`src/rtl/u_mod_counter_pkg.sv`:
```
// Shared definitions for the modulo up/down counter family.
//   PRIME_MASK : 256-bit lookup, bit n is set when n is prime.
//   UP/DOWN    : encodings of the upb direction input.
//   SAT/WRAP   : encodings of the satb limit-mode input.
package u_mod_counter_pkg;

    // Built by trial division at elaboration rather than written out as a
    // hex literal, so the table cannot drift from its definition.
    function automatic logic [255:0] gen_prime_mask();
        logic [255:0] m;
        m = '0;
        for (int unsigned n = 2; n < 256; n++) begin
            logic is_p;
            is_p = 1'b1;
            for (int unsigned k = 2; k * k <= n; k++) begin
                if (n % k == 0) is_p = 1'b0;
            end
            m[n] = is_p;
        end
        return m;
    endfunction

    localparam logic [255:0] PRIME_MASK = gen_prime_mask();

    localparam logic UP   = 1'b0;
    localparam logic DOWN = 1'b1;
    localparam logic SAT  = 1'b0;
    localparam logic WRAP = 1'b1;

endpackage

```
`src/rtl/u_mod_counter_if.sv`:
```
// Control/status bundle of one counter instance.
//   master : drives clrb, ldb, hdb, upb, satb, cib, d; observes q, pn, tcb, ovf.
//   slave  : the counter side of the same signals.
interface u_mod_counter_if #(
    parameter int WIDTH = 4
);
    logic             clrb;
    logic             ldb;
    logic             hdb;
    logic             upb;
    logic             satb;
    logic             cib;
    logic [WIDTH-1:0] d;
    logic [WIDTH-1:0] q;
    logic             pn;
    logic             tcb;
    logic             ovf;

    modport master (
        output clrb, ldb, hdb, upb, satb, cib, d,
        input  q, pn, tcb, ovf
    );

    modport slave (
        input  clrb, ldb, hdb, upb, satb, cib, d,
        output q, pn, tcb, ovf
    );
endinterface

```
`src/rtl/u_prime_detect.sv`:
```
// Primality flag for a WIDTH-bit value via PRIME_MASK lookup.
//   q  : value under test (WIDTH bits, WIDTH <= 8).
//   pn : 1 when q is prime.
module u_prime_detect
    import u_mod_counter_pkg::*;
#(
    parameter int WIDTH = 4
) (
    input  logic [WIDTH-1:0] q,
    output logic             pn
);

    logic [7:0] idx;

    always_comb begin
        idx            = '0;
        idx[WIDTH-1:0] = q;
        pn             = PRIME_MASK[idx];
    end

endmodule

```
`src/rtl/u_mod_counter.sv`:
```
// WIDTH-bit modulo-MOD up/down counter, state updates on falling clkb.
//   clkb : clock (falling edge active).
//   rstb : asynchronous active-low reset.
//   bus  : slave side of u_mod_counter_if -- active-low clear/load/hold/
//          count-enable, direction, limit mode, load value d; outputs q,
//          prime flag pn, active-low terminal count tcb, sticky ovf.
module u_mod_counter
    import u_mod_counter_pkg::*;
#(
    parameter int WIDTH = 4,
    parameter int MOD   = 16
) (
    input  logic            clkb,
    input  logic            rstb,
    u_mod_counter_if.slave  bus
);

    if (WIDTH < 2 || WIDTH > 8) begin : g_bad_width
        $error("u_mod_counter: WIDTH must be 2..8");
    end
    if (MOD < 2 || MOD > (1 << WIDTH)) begin : g_bad_mod
        $error("u_mod_counter: MOD must be 2..2**WIDTH");
    end

    localparam logic [WIDTH-1:0] MAX = WIDTH'(MOD - 1);

    logic [WIDTH-1:0] cnt_d, cnt_q;
    logic             ovf_d, ovf_q;
    logic             at_limit;

    always_comb begin
        cnt_d    = cnt_q;
        ovf_d    = ovf_q;
        at_limit = (bus.upb == UP) ? (cnt_q == MAX) : (cnt_q == '0);

        if (!bus.clrb) begin
            cnt_d = '0;
            ovf_d = 1'b0;
        end else if (!bus.ldb) begin
            cnt_d = (bus.d > MAX) ? MAX : bus.d;
            ovf_d = 1'b0;
        end else if (bus.hdb && !bus.cib) begin
            if (at_limit) begin
                // Limit reached: wrap to the opposite end or stay put.
                ovf_d = 1'b1;
                if (bus.satb == WRAP) cnt_d = (bus.upb == UP) ? '0 : MAX;
            end else begin
                cnt_d = (bus.upb == UP) ? cnt_q + WIDTH'(1) : cnt_q - WIDTH'(1);
            end
        end
    end

    always_ff @(negedge clkb or negedge rstb) begin
        if (!rstb) begin
            cnt_q <= '0;
            ovf_q <= 1'b0;
        end else begin
            cnt_q <= cnt_d;
            ovf_q <= ovf_d;
        end
    end

    // Asserted in both wrap and saturate modes so a cascaded stage still
    // sees the limit.
    assign bus.tcb = !(bus.clrb && bus.ldb && bus.hdb && !bus.cib && at_limit);
    assign bus.q   = cnt_q;
    assign bus.ovf = ovf_q;

    u_prime_detect #(.WIDTH(WIDTH)) u_pd (
        .q  (cnt_q),
        .pn (bus.pn)
    );

endmodule

```
`src/flat_wrapper.sv`:
```
// flat-port wrapper written by rule: the top's interface ports become plain ports
module u_mod_counter_flat import u_mod_counter_pkg::*;
#(
    parameter int WIDTH = 4,
    parameter int MOD   = 16
)
  (clkb, rstb, bus_clrb, bus_ldb, bus_hdb, bus_upb, bus_satb, bus_cib, bus_d, bus_q, bus_pn, bus_tcb, bus_ovf);
  u_mod_counter_if #(.WIDTH(WIDTH)) bus_i ();
  input  logic clkb;
  input  logic rstb;
  input wire logic [$bits(bus_i.clrb)-1:0] bus_clrb;
  input wire logic [$bits(bus_i.ldb)-1:0] bus_ldb;
  input wire logic [$bits(bus_i.hdb)-1:0] bus_hdb;
  input wire logic [$bits(bus_i.upb)-1:0] bus_upb;
  input wire logic [$bits(bus_i.satb)-1:0] bus_satb;
  input wire logic [$bits(bus_i.cib)-1:0] bus_cib;
  input wire logic [$bits(bus_i.d)-1:0] bus_d;
  output wire logic [$bits(bus_i.q)-1:0] bus_q;
  output wire logic [$bits(bus_i.pn)-1:0] bus_pn;
  output wire logic [$bits(bus_i.tcb)-1:0] bus_tcb;
  output wire logic [$bits(bus_i.ovf)-1:0] bus_ovf;
  assign bus_i.clrb = bus_clrb;
  assign bus_i.ldb = bus_ldb;
  assign bus_i.hdb = bus_hdb;
  assign bus_i.upb = bus_upb;
  assign bus_i.satb = bus_satb;
  assign bus_i.cib = bus_cib;
  assign bus_i.d = bus_d;
  assign bus_q = bus_i.q;
  assign bus_pn = bus_i.pn;
  assign bus_tcb = bus_i.tcb;
  assign bus_ovf = bus_i.ovf;
  u_mod_counter #(.WIDTH(WIDTH), .MOD(MOD)) u_core (.clkb(clkb), .rstb(rstb), .bus(bus_i));
endmodule
```
`config.mk`:
```
export PLATFORM = ihp-sg13g2
export DESIGN_NAME = u_mod_counter_flat
export DESIGN_NICKNAME = d
export VERILOG_FILES = /design/src/rtl/u_mod_counter_pkg.sv /design/src/rtl/u_mod_counter_if.sv /design/src/rtl/u_prime_detect.sv /design/src/rtl/u_mod_counter.sv /design/src/flat_wrapper.sv
export SDC_FILE = /design/constraint.sdc
export NUM_CORES = 1
export LEC_CHECK = 0
export ABC_AREA = 1
export BUFFER_PORTS_ARGS = -buffer_cell sg13g2_buf_2
export CAP_MARGIN = 10
export CORE_AREA = 20 20 83 86
export DETAILED_ROUTE_END_ITERATION = 10
export DIE_AREA = 0 0 103 106
export PLACE_DENSITY = 0.42
export SYNTH_ARGS = -nofsm -noshare
export SYNTH_HDL_FRONTEND = slang
export SYNTH_SLANG_ARGS = --single-unit
```
`constraint.sdc`:
```
create_clock -name clkb -period 1.25 [get_ports clkb]
set_clock_uncertainty 0.2 [all_clocks]
set_input_delay 0.125 -clock clkb [delete_from_list [all_inputs] [get_ports clkb]]
set_output_delay 0.125 -clock clkb [all_outputs]
set_load 0.05 [all_outputs]
```
# Word level (Yosys, flattened, before mapping)
# Memories as Yosys holds them, arrays and structs flattened.
# Cells that the tools add are included.
[totals]
n_memories = 1
ramBits = 0
input_bits = 12
wordCells = 33
regBits = 5
rom_bits = 16
latchBits = 0
output_inout_bits = 7
[classes]
n_lt_le_gt_ge = 1
n_div = 0
eq_ne = 4
bitwise_logic = 0
n_reduce_logical = 10
n_shift = 0
muxes = 13
n_mul = 0
add_sub_neg = 2
[mem_list]
columns = ["name", "words", "width", "read_ports", "rd_ports_with_merged_regs", "wr", "line", "source"]
rows = [
  ["(no name shown)", 16, 1, 1, 0, 0, "u_prime_detect.sv:18", "pn = PRIME_MASK[idx];"],
]
[op_table]
columns = ["op", "count"]
rows = [
  ["two-way mux 4 bit", 7],
  ["less-than comparator 4 x 9 -> 1 bit, second input constant", 1],
  ["two-way mux 1 bit", 6],
  ["!= test 3 x 2 -> 1 bit, second input constant", 2],
  ["logical AND 1 bit", 5],
  ["adder 4 x 1 -> 4 bit, second input constant", 1],
  ["== test 4 bit, second input constant", 1],
  ["logical NOT 4 bit", 1],
  ["!= test 4 bit, second input constant", 1],
  ["AND reduction 2 bit", 2],
  ["subtractor 4 x 1 -> 4 bit, second input constant", 1],
  ["logical NOT 1 bit", 2],
]

# Logic depth before layout (Yosys ltp)
# Gate-level depths: netlist of run 1.
[logic_depth]
word_depth = 6
ltp_mapped = 10

# By module
# From an unflattened synthesis of run 1, not the netlist that was laid out.
[hier_totals]
cells_unflattened = 78
hier_area_um2 = 827.3
[modules_own_cells]
columns = ["module", "area_each_um2", "cells_each", "seq_area_each_um2", "n_inst"]
rows = [
  ["u_mod_counter", 752.9, 68, 244.9, 1],
  ["u_prime_detect", 74.4, 10, 0.0, 1],
]

==> flow_metrics.py, run 1 <==
metrics = {
    "floorplanning": {
        "die_area_mm2": 0.0109,
        "nWellTaps": 0,
        "die_w_um": 103,
        "rows": 16,
        "die_h_um": 106,
        "initial_utilization": 0.222,
        "core_area_mm2": 0.00377,
        "ios": 19,
    },
    "timing": {
        "max_slew.worst_pin.slew_ps": 129,
        "rsz0062_at_grt": "true",
        "slew_viol_final": 0,
        "setup_viol": 12,
        "whs_ps": 169,
        "relSlewSlack": 0.948,
        "finalHoldViolations": 0,
        "drv_fanout": 0,
        "setup_ws_ps": -543,
        "setup_tns_ps": -4620,
    },
    "outcome": {
        "outcome": "finished with violations",
        "failed_checks": "setup timing",
    },
    "clock_network": {
        "cts_tree": "built",
        "clock_sinks": 5,
        "h-tree-depth": 1,
        "root_buffer": "buf_2",
        "clk_path_buf_depth": 2,
        "clkTransAtPathRegs_ps": 20,
        "insertion_delay_ps": 170,
        "cts_buffers": 3,
    },
    "synthesis": {
        "syn_area_per_cell_um2": 12.1,
        "ys_ff_latch": 5,
        "syn_nets": 81,
        "ys_warn_count": 1,
        "synth.cell_area_um2": 836,
        "syn_inst": 69,
        "synth_cell_types": 17,
        "synth-seq-area-share": 0.293,
    },
    "detailed_routing": {
        "post_drt_wl_per_cell_um": 17.2,
        "drt_iter0_drc": 14,
        "ant_nets": 0,
        "drt_first_pass_iters": 4,
        "via_count": 569,
        "drcViolationCount": 0,
        "totalWireLength_mm": 2.22,
        "viasPerCell": 4.41,
    },
    "power": {
        "power.total_mw": 0.690,
        "ir_worst_vdd_v": 0.00253,
        "cellLeakagePower_nw": 151,
        "powerDensity_mw_per_mm2": 440,
    },
    "grt": {
        "grt_usage": 0.0298,
        "overflow": 0,
        "antenna_found_initial": 0,
        "grt_pass1_vias": 645,
        "grt_pass1_wl_mm": 3.48,
        "grt_max_degree": 8,
    },
    "place": {
        "dp_hpwl_mm": 1.67,
        "io_buffers": 18,
        "place_inst": 108,
        "place_area_mm2": 0.00114,
        "post-place-ws_ps": -459,
        "gp_congestion": 0.510,
    },
    "finish": {
        "fin_util": 0.416,
        "ff_latch_area_um2": 254,
        "final_cell_mix": "buf_1 (26), buf_2 (17), inv_1 (13)",
        "fill_cells": 255,
        "design_area_mm2": 0.00157,
        "final_cells": 129,
        "drive_above_1_share": 0.419,
        "nNetsFinal": 142,
        "diodes": 0,
        "multiInputGateArea_um2": 512,
        "area_delta_synth_final_pct": 87.6,
        "final_common_cell": "buf_1",
    },
    "critical_path": {
        "crit_type": "flip-flop to output pin",
        "required_ps": 930,
        "path_max_fanout": 4,
        "critPathLaunchType": "flip-flop",
        "crit_arrival_ps": 1470,
        "worstSetupEndpointType": "output pin",
    },
    "min_path": {
        "min_path_type": "flip-flop to flip-flop",
    },
    "run": {
        "drv_cap": 0,
    },
}
==> worst max-delay path, cell delays in order (launching register included) <==
cell and delay [ps]:
dfrbpq_2 200, nor2b_2 110, nand2_2 60, nand2_2 40
nand3_1 120, buf_8 130
==> cells in the mapped netlist (all sizes together) <==
library cell,instances,share of area
nand2,17,0.16
nor3,1,0.011
a21oi,5,0.054
xnor2,5,0.087
o21ai,8,0.087
buf,1,0.054
nor2b,3,0.037
nand3,5,0.054
nor2,6,0.056
a21o,1,0.015
inv,12,0.087
dfrbpq,5,0.29
==> sequential cells by signal, indices dropped and copies added (netlist names) <==
name / flops
u_core.bus.ovf: 1
u_core.bus.q: 4
==> worst paths after layout <==
kind / start / to / slack, ps / cells after the start
worst min-delay path: u_core.bus.ovf$_DFFE_NN0P_ / u_core.bus.ovf$_DFFE_NN0P_ / 170 / 3
min in group asynchronous: rstb / u_core.bus.ovf$_DFFE_NN0P_ / 590 / 1
worst min register to register: u_core.bus.ovf$_DFFE_NN0P_ / u_core.bus.ovf$_DFFE_NN0P_ / 170 / 3
worst max-delay path: u_core.bus.q[0]$_DFFE_NN0P_ / bus_tcb / -540 / 5
max in group asynchronous: rstb / u_core.bus.q[3]$_DFFE_NN0P_ / 240 / 1
worst max register to register: u_core.bus.q[2]$_DFFE_NN0P_ / u_core.bus.q[3]$_DFFE_NN0P_ / -100 / 13
==> kinds of logic after synthesis <==
family,Yosys count,share of synthesized area
xor gates and xnor gates,5,0.0868
buffers and inverters,13,0.141
and+or+nand+nor,32,0.323
AOI/OAI and AO/OA,14,0.156
DFF,5,0.293
==> report_power, final <==
group          switching [mW]  internal [mW]
registers              0.0119          0.242
logic                   0.145          0.173
clock network          0.0563         0.0619
total                   0.213          0.477
==> routing by layer <==
| layer | vias to the layer above | global-route usage | wire [um] |
|---|---|---|---|
| Metal3 | 2 | 0.0533 | 1120 |
| Metal2 | 228 | 0.0676 | 1100 |
| Metal1 | 339 | - | - |
| Metal4 | 0 | 0 | 7 |
| Metal5 | - | 0 | 0 |
==> area by class of cell <==
type | instances | share of cell area
Clock buffer | 3 | 0.0173
Inverter | 11 | 0.0497
Clock inverter | 6 | 0.0208
Multi-Input combinational cell | 51 | 0.326
Sequential cell | 5 | 0.162
Timing Repair Buffer | 53 | 0.424
==> repair_timing <==
item / CTS / global route
setup buffers: 69 / 7
endpoints found under the setup margin: 12 / 12
hold buffers: 0 / 0
gates resized for setup: 31 / 12
pin swaps: 5 / 5
(Power assumes the default switching activity.)
==> inputs of run 2 (changes only) <==
==> constraint.sdc (replaced) <==
create_clock -name clkb -period 1.25 [get_ports clkb]
set_clock_uncertainty 0.2 [all_clocks]
set_input_delay 0.125 -clock clkb [delete_from_list [all_inputs] [get_ports clkb]]
set_output_delay 0.125 -clock clkb [all_outputs]
set_load 0.1 [all_outputs]
==> run 2 against run 1 <==
Effect of this change:
- the flow still finishes with violations (setup timing)
- combinational power rose by 30%
- global-route usage barely moved
- hold slack worse by 44 ps
- non-clock buffer count down 6
- clock power about the same
- sequential power is essentially flat
- critical path depth rose by 2
- register-to-register slack about the same
- final area increased by 8.9%
- final cell count down 4.7%
- total power is 14% higher
- flip-flop and latch count stayed put
- highest routed layer is now Metal3
==> flow_metrics.py, run 2 (synthesis gave the netlist of run 1 again) <==
metrics = {
    "outcome": {
        "outcome": "finished with violations",
        "failed_checks": "setup timing",
    },
    "timing": {
        "whs_ps": 125,
        "relSlewSlack": 0.943,
        "slew_viol_final": 0,
        "max_slew.worst_pin.slew_ps": 143,
        "setup_tns_ps": -3900,
        "rsz0062_at_grt": "true",
        "setup_ws_ps": -596,
        "setup_viol": 12,
        "finalHoldViolations": 0,
        "drv_fanout": 0,
    },
    "floorplanning": {
        "core_area_mm2": 0.00377,
        "nWellTaps": 0,
        "die_w_um": 103,
        "rows": 16,
        "die_h_um": 106,
        "die_area_mm2": 0.0109,
        "initial_utilization": 0.222,
        "ios": 19,
    },
    "detailed_routing": {
        "viasPerCell": 4.48,
        "top_layer": "Metal3",
        "ant_nets": 0,
        "drt_iter0_drc": 16,
        "wl_metal4_um": 0,
        "drcViolationCount": 0,
        "via_count": 551,
        "totalWireLength_mm": 2.26,
        "drt_first_pass_iters": 3,
        "wl_metal2_mm": 1.20,
        "wl_metal3_mm": 1.06,
        "post_drt_wl_per_cell_um": 18.4,
    },
    "finish": {
        "fin_util": 0.453,
        "area_delta_synth_final_pct": 104,
        "final_cell_mix": "buf_1 (18), buf_2 (16), inv_1 (14)",
        "drive_above_1_share": 0.423,
        "final_common_cell": "buf_1",
        "nNetsFinal": 136,
        "diodes": 0,
        "design_area_mm2": 0.00171,
        "largest_register_ffs": 4,
    },
    "clock_network": {
        "h-tree-depth": 1,
        "clk_path_buf_depth": 2,
        "clkTransAtPathRegs_ps": 30,
        "postCtsHoldBufs": 0,
        "cts_buffers": 3,
        "root_buffer": "buf_2",
        "clock_sinks": 5,
        "cts_tree": "built",
        "insertion_delay_ps": 170,
    },
    "place": {
        "place_area_mm2": 0.00139,
        "dp_hpwl_mm": 1.71,
        "gp_congestion": 0.515,
        "post-place-ws_ps": -465,
        "io_buffers": 18,
    },
    "grt": {
        "antenna_found_initial": 0,
        "overflow": 0,
        "grt_pass1_vias": 585,
        "grt_usage": 0.0295,
        "grt_pass1_wl_mm": 3.46,
        "grt_max_degree": 7,
    },
    "critical_path": {
        "required_ps": 930,
        "path_max_fanout": 3,
        "crit_type": "flip-flop to output pin",
        "worstSetupEndpointType": "output pin",
        "critPathLaunchType": "flip-flop",
        "rrSetupSlack_ps": -100,
        "reg2reg_depth": 10,
        "crit_arrival_ps": 1520,
    },
    "min_path": {
        "min_path_cells": 2,
        "min_path_type": "flip-flop to flip-flop",
    },
    "run": {
        "drv_cap": 0,
    },
    "power": {
        "ir_worst_vdd_v": 0.00285,
        "powerDensity_mw_per_mm2": 462,
        "cellLeakagePower_nw": 146,
    },
}
[run 2: metal layers]
metal,vias to the layer above,track usage
Metal5,-,0
Metal4,0,0
Metal3,0,0.0481
Metal2,224,0.0736
Metal1,327,-
[run 2: what timing repair did]
action,in CTS,in global routing
setup endpoints to repair,12,12
pin swaps,12,4
resized for setup,23,6
setup buffers,7,7
[run 2: stage by stage]
stage / std cells / power [mW]
2_1_floorplan: 69 / 0.450
3_3_place_gp: 104 / 0.614
3_5_place_dp: 104 / 0.614
4_1_cts: 119 / 0.777
5_1_grt: 123 / 0.833
6_report: 123 / 0.789
[run 2: final cells by class]
type,count,area [um2]
Clock buffer,3,27.2
Sequential cell,5,254
Clock inverter,6,32.7
Inverter,11,79.8
Fill cell,247,2060
Multi-Input combinational cell,51,503
Timing Repair Buffer,47,813
[run 2: critical path, stage by stage, from the launching register on]
cell and delay [ps]:
dfrbpq_2 200, nand2_2 60, nor2b_1 70, nand2_1 80, nand2_2 60, nand3_1 70, buf_4 100, buf_16 90
[run 2: where the power goes]
part / switching, mW / total [mW] / internal [mW]
Clock: 0.0587 / 0.121 / 0.0619
Combinational: 0.196 / 0.414 / 0.218
Sequential: 0.0128 / 0.255 / 0.242
Total: 0.267 / 0.789 / 0.522
[run 2: path summary, 6_finish.rpt]
path	endpoint	start
min in group asynchronous	u_core.bus.q[1]$_DFFE_NN0P_	rstb
max reg2reg	u_core.bus.q[1]$_DFFE_NN0P_	u_core.bus.q[1]$_DFFE_NN0P_
min reg2reg	u_core.bus.ovf$_DFFE_NN0P_	u_core.bus.ovf$_DFFE_NN0P_
max	bus_tcb	u_core.bus.q[1]$_DFFE_NN0P_
min	u_core.bus.ovf$_DFFE_NN0P_	u_core.bus.ovf$_DFFE_NN0P_
max in group asynchronous	u_core.bus.q[0]$_DFFE_NN0P_	rstb
==> inputs of run 3 (changes only) <==
--- a/config.mk
+++ b/config.mk
@@ -11,7 +11,8 @@
 export CORE_AREA = 20 20 83 86
 export DETAILED_ROUTE_END_ITERATION = 10
 export DIE_AREA = 0 0 103 106
-export PLACE_DENSITY = 0.42
+export PLACE_DENSITY = 0.36
+export SKIP_LAST_GASP = 1
 export SYNTH_ARGS = -nofsm -noshare
 export SYNTH_HDL_FRONTEND = slang
 export SYNTH_SLANG_ARGS = --single-unit
==> constraint.sdc (replaced) <==
create_clock -name clkb -period 2.35 [get_ports clkb]
set_clock_uncertainty 0.2 [all_clocks]
set_input_delay 0.235 -clock clkb [delete_from_list [all_inputs] [get_ports clkb]]
set_output_delay 0.235 -clock clkb [all_outputs]
set_load 0.1 [all_outputs]
==> run 3 against run 2 <==
Effect of this change:
- the run still ends with setup timing unresolved
- sequential power down 47%
- count of clock-buffer cells in the layout unchanged
- flip-flop and latch count unchanged
- critical path depth down 1
- die area unchanged
- global-route usage up 0.14 points
- clock power down 46%
- register-to-register slack better by 1200 ps
- non-clock buffer count down 15
==> flow_metrics.py, run 3 (synthesis gave the netlist of run 1 again) <==
metrics = {
    "clock_network": {
        "insertion_delay_ps": 180,
        "clkTransAtPathRegs_ps": 30,
        "h-tree-depth": 1,
        "cts_buffers": 3,
        "clock_sinks": 5,
        "clk_path_buf_depth": 2,
        "root_buffer": "buf_2",
        "cts_tree": "built",
    },
    "critical_path": {
        "worstSetupEndpointType": "output pin",
        "critPathLaunchType": "flip-flop",
        "crit_type": "flip-flop to output pin",
        "crit_arrival_ps": 2060,
        "required_ps": 1910,
        "path_max_fanout": 3,
    },
    "power": {
        "pwr-share-seq": 0.396,
        "ir_worst_vdd_v": 0.00221,
        "comb_power_share": 0.413,
        "cellLeakagePower_nw": 161,
        "p_int_mw": 0.212,
        "pwr-share-clk": 0.191,
        "powerDensity_mw_per_mm2": 278,
        "swShare": 0.378,
        "p_switching_mw": 0.129,
    },
    "place": {
        "dp_hpwl_mm": 1.69,
        "io_buffers": 18,
        "place_inst": 93,
        "gp_congestion": 0.514,
        "post-place-ws_ps": -15.0,
    },
    "timing": {
        "relSlewSlack": 0.913,
        "slew_viol_final": 0,
        "rsz0062_at_grt": "true",
        "finalHoldViolations": 0,
        "setup_viol": 2,
        "max_slew.worst_pin.slew_ps": 217,
        "drv_fanout": 0,
        "setup_ws_ps": -143,
    },
    "run": {
        "drv_cap": 0,
    },
    "floorplanning": {
        "die_h_um": 106,
        "die_area_mm2": 0.0109,
        "initial_utilization": 0.222,
        "die_w_um": 103,
        "rows": 16,
        "ios": 19,
        "core_area_mm2": 0.00377,
        "nWellTaps": 0,
    },
    "finish": {
        "final_cell_mix": "buf_2 (16), inv_1 (14), nand2_1 (12), buf_1 (12), o21ai_1 (8)",
        "diodes": 0,
        "final_common_cell": "buf_2",
        "fill_cells": 285,
        "nNetsFinal": 121,
        "largest_register_ffs": 4,
        "final_cells": 108,
        "area_delta_synth_final_pct": 47.1,
        "drive_above_1_share": 0.370,
    },
    "detailed_routing": {
        "via_count": 521,
        "drcViolationCount": 0,
        "drt_first_pass_iters": 4,
        "totalWireLength_mm": 2.21,
        "viasPerCell": 4.82,
        "post_drt_wl_per_cell_um": 20.4,
        "ant_nets": 0,
        "drt_iter0_drc": 36,
    },
    "grt": {
        "grt_pass1_vias": 600,
        "overflow": 0,
        "grt_max_degree": 8,
        "antenna_found_initial": 0,
        "grt_usage": 0.0309,
        "grt_pass1_wl_mm": 3.57,
    },
    "outcome": {
        "failed_checks": "setup timing",
        "outcome": "finished with violations",
    },
    "min_path": {
        "min_path_type": "flip-flop to flip-flop",
    },
}
## run 3: critical path, cell delays in order, from the launching register on
cell and delay [ps]:
dfrbpq_2 190, nor2_2 80, nand3_1 110, nand2_2 60, nand3_1 80, buf_4 100
buf_16 90
## run 3: power by group through the flow
stage | Sequential (mW) | Combinational [mW] | Clock, mW
after CTS | 0.135 | 0.141 | 0.0672
after global routing | 0.136 | 0.154 | 0.0768
after floorplan | 0.168 | 0.0604 | 0.0107
final | 0.135 | 0.141 | 0.0652
after detailed placement | 0.137 | 0.124 | 0.0107
after global placement | 0.137 | 0.125 | 0.0107
## run 3: metrics by stage
stage / utilization / hold WS [ps] / instance area (um2) / TNS [ps] / total power, mW
2_1_floorplan: - / 266 / 860 / -1190 / 0.239
3_3_place_gp: 0.284 / 98.8 / 1070 / -54.2 / 0.273
3_5_place_dp: 0.284 / 107 / 1070 / -15.3 / 0.272
4_1_cts: 0.325 / 116 / 1230 / -608 / 0.343
5_1_grt: 0.326 / 137 / 1230 / -322 / 0.367
6_report: 0.326 / 102 / 1230 / -160 / 0.342
## run 3: metal layers
| metal | share of wire | routed length, um | vias to the layer above | global-route usage |
|---|---|---|---|---|
| Metal1 | - | - | 297 | - |
| Metal5 | 0 | 0 | - | 0 |
| Metal2 | 0.50 | 1110 | 224 | 0.0708 |
| Metal3 | 0.50 | 1090 | 0 | 0.0550 |
| Metal4 | 0 | 0 | 0 | 0 |
## run 3: path summary, 6_finish.rpt
| kind | slack [ps] | cells after the start | end | startpoint |
|---|---|---|---|---|
| min in group asynchronous | 1250 | 1 | u_core.bus.q[0]$_DFFE_NN0P_ | rstb |
| setup / recovery | -140 | 6 | bus_tcb | u_core.bus.q[1]$_DFFE_NN0P_ |
| hold / removal | 100 | 2 | u_core.bus.ovf$_DFFE_NN0P_ | u_core.bus.ovf$_DFFE_NN0P_ |
| max in group asynchronous | 680 | 1 | u_core.bus.q[3]$_DFFE_NN0P_ | rstb |
| hold reg to reg | 100 | 2 | u_core.bus.ovf$_DFFE_NN0P_ | u_core.bus.ovf$_DFFE_NN0P_ |
| setup reg to reg | 1120 | 9 | u_core.bus.q[3]$_DFFE_NN0P_ | u_core.bus.q[1]$_DFFE_NN0P_ |
## run 3: layout make-up
class,count,area (um2),share of cell area
multi-input cells,51,494,0.401
repair buffers,32,356,0.289
clock inverters,6,32.7,0.0265
clock buffers,3,27.2,0.0221
flip-flops and latches,5,252,0.205
inverters,11,68.9,0.0560
## run 3: timing repair
item                       4_1_cts  5_1_grt
setup buffers                   11        1
pin swaps                        3        2
resized for setup                4        4
setup endpoints to repair        2        8
hold buffers                     0        0
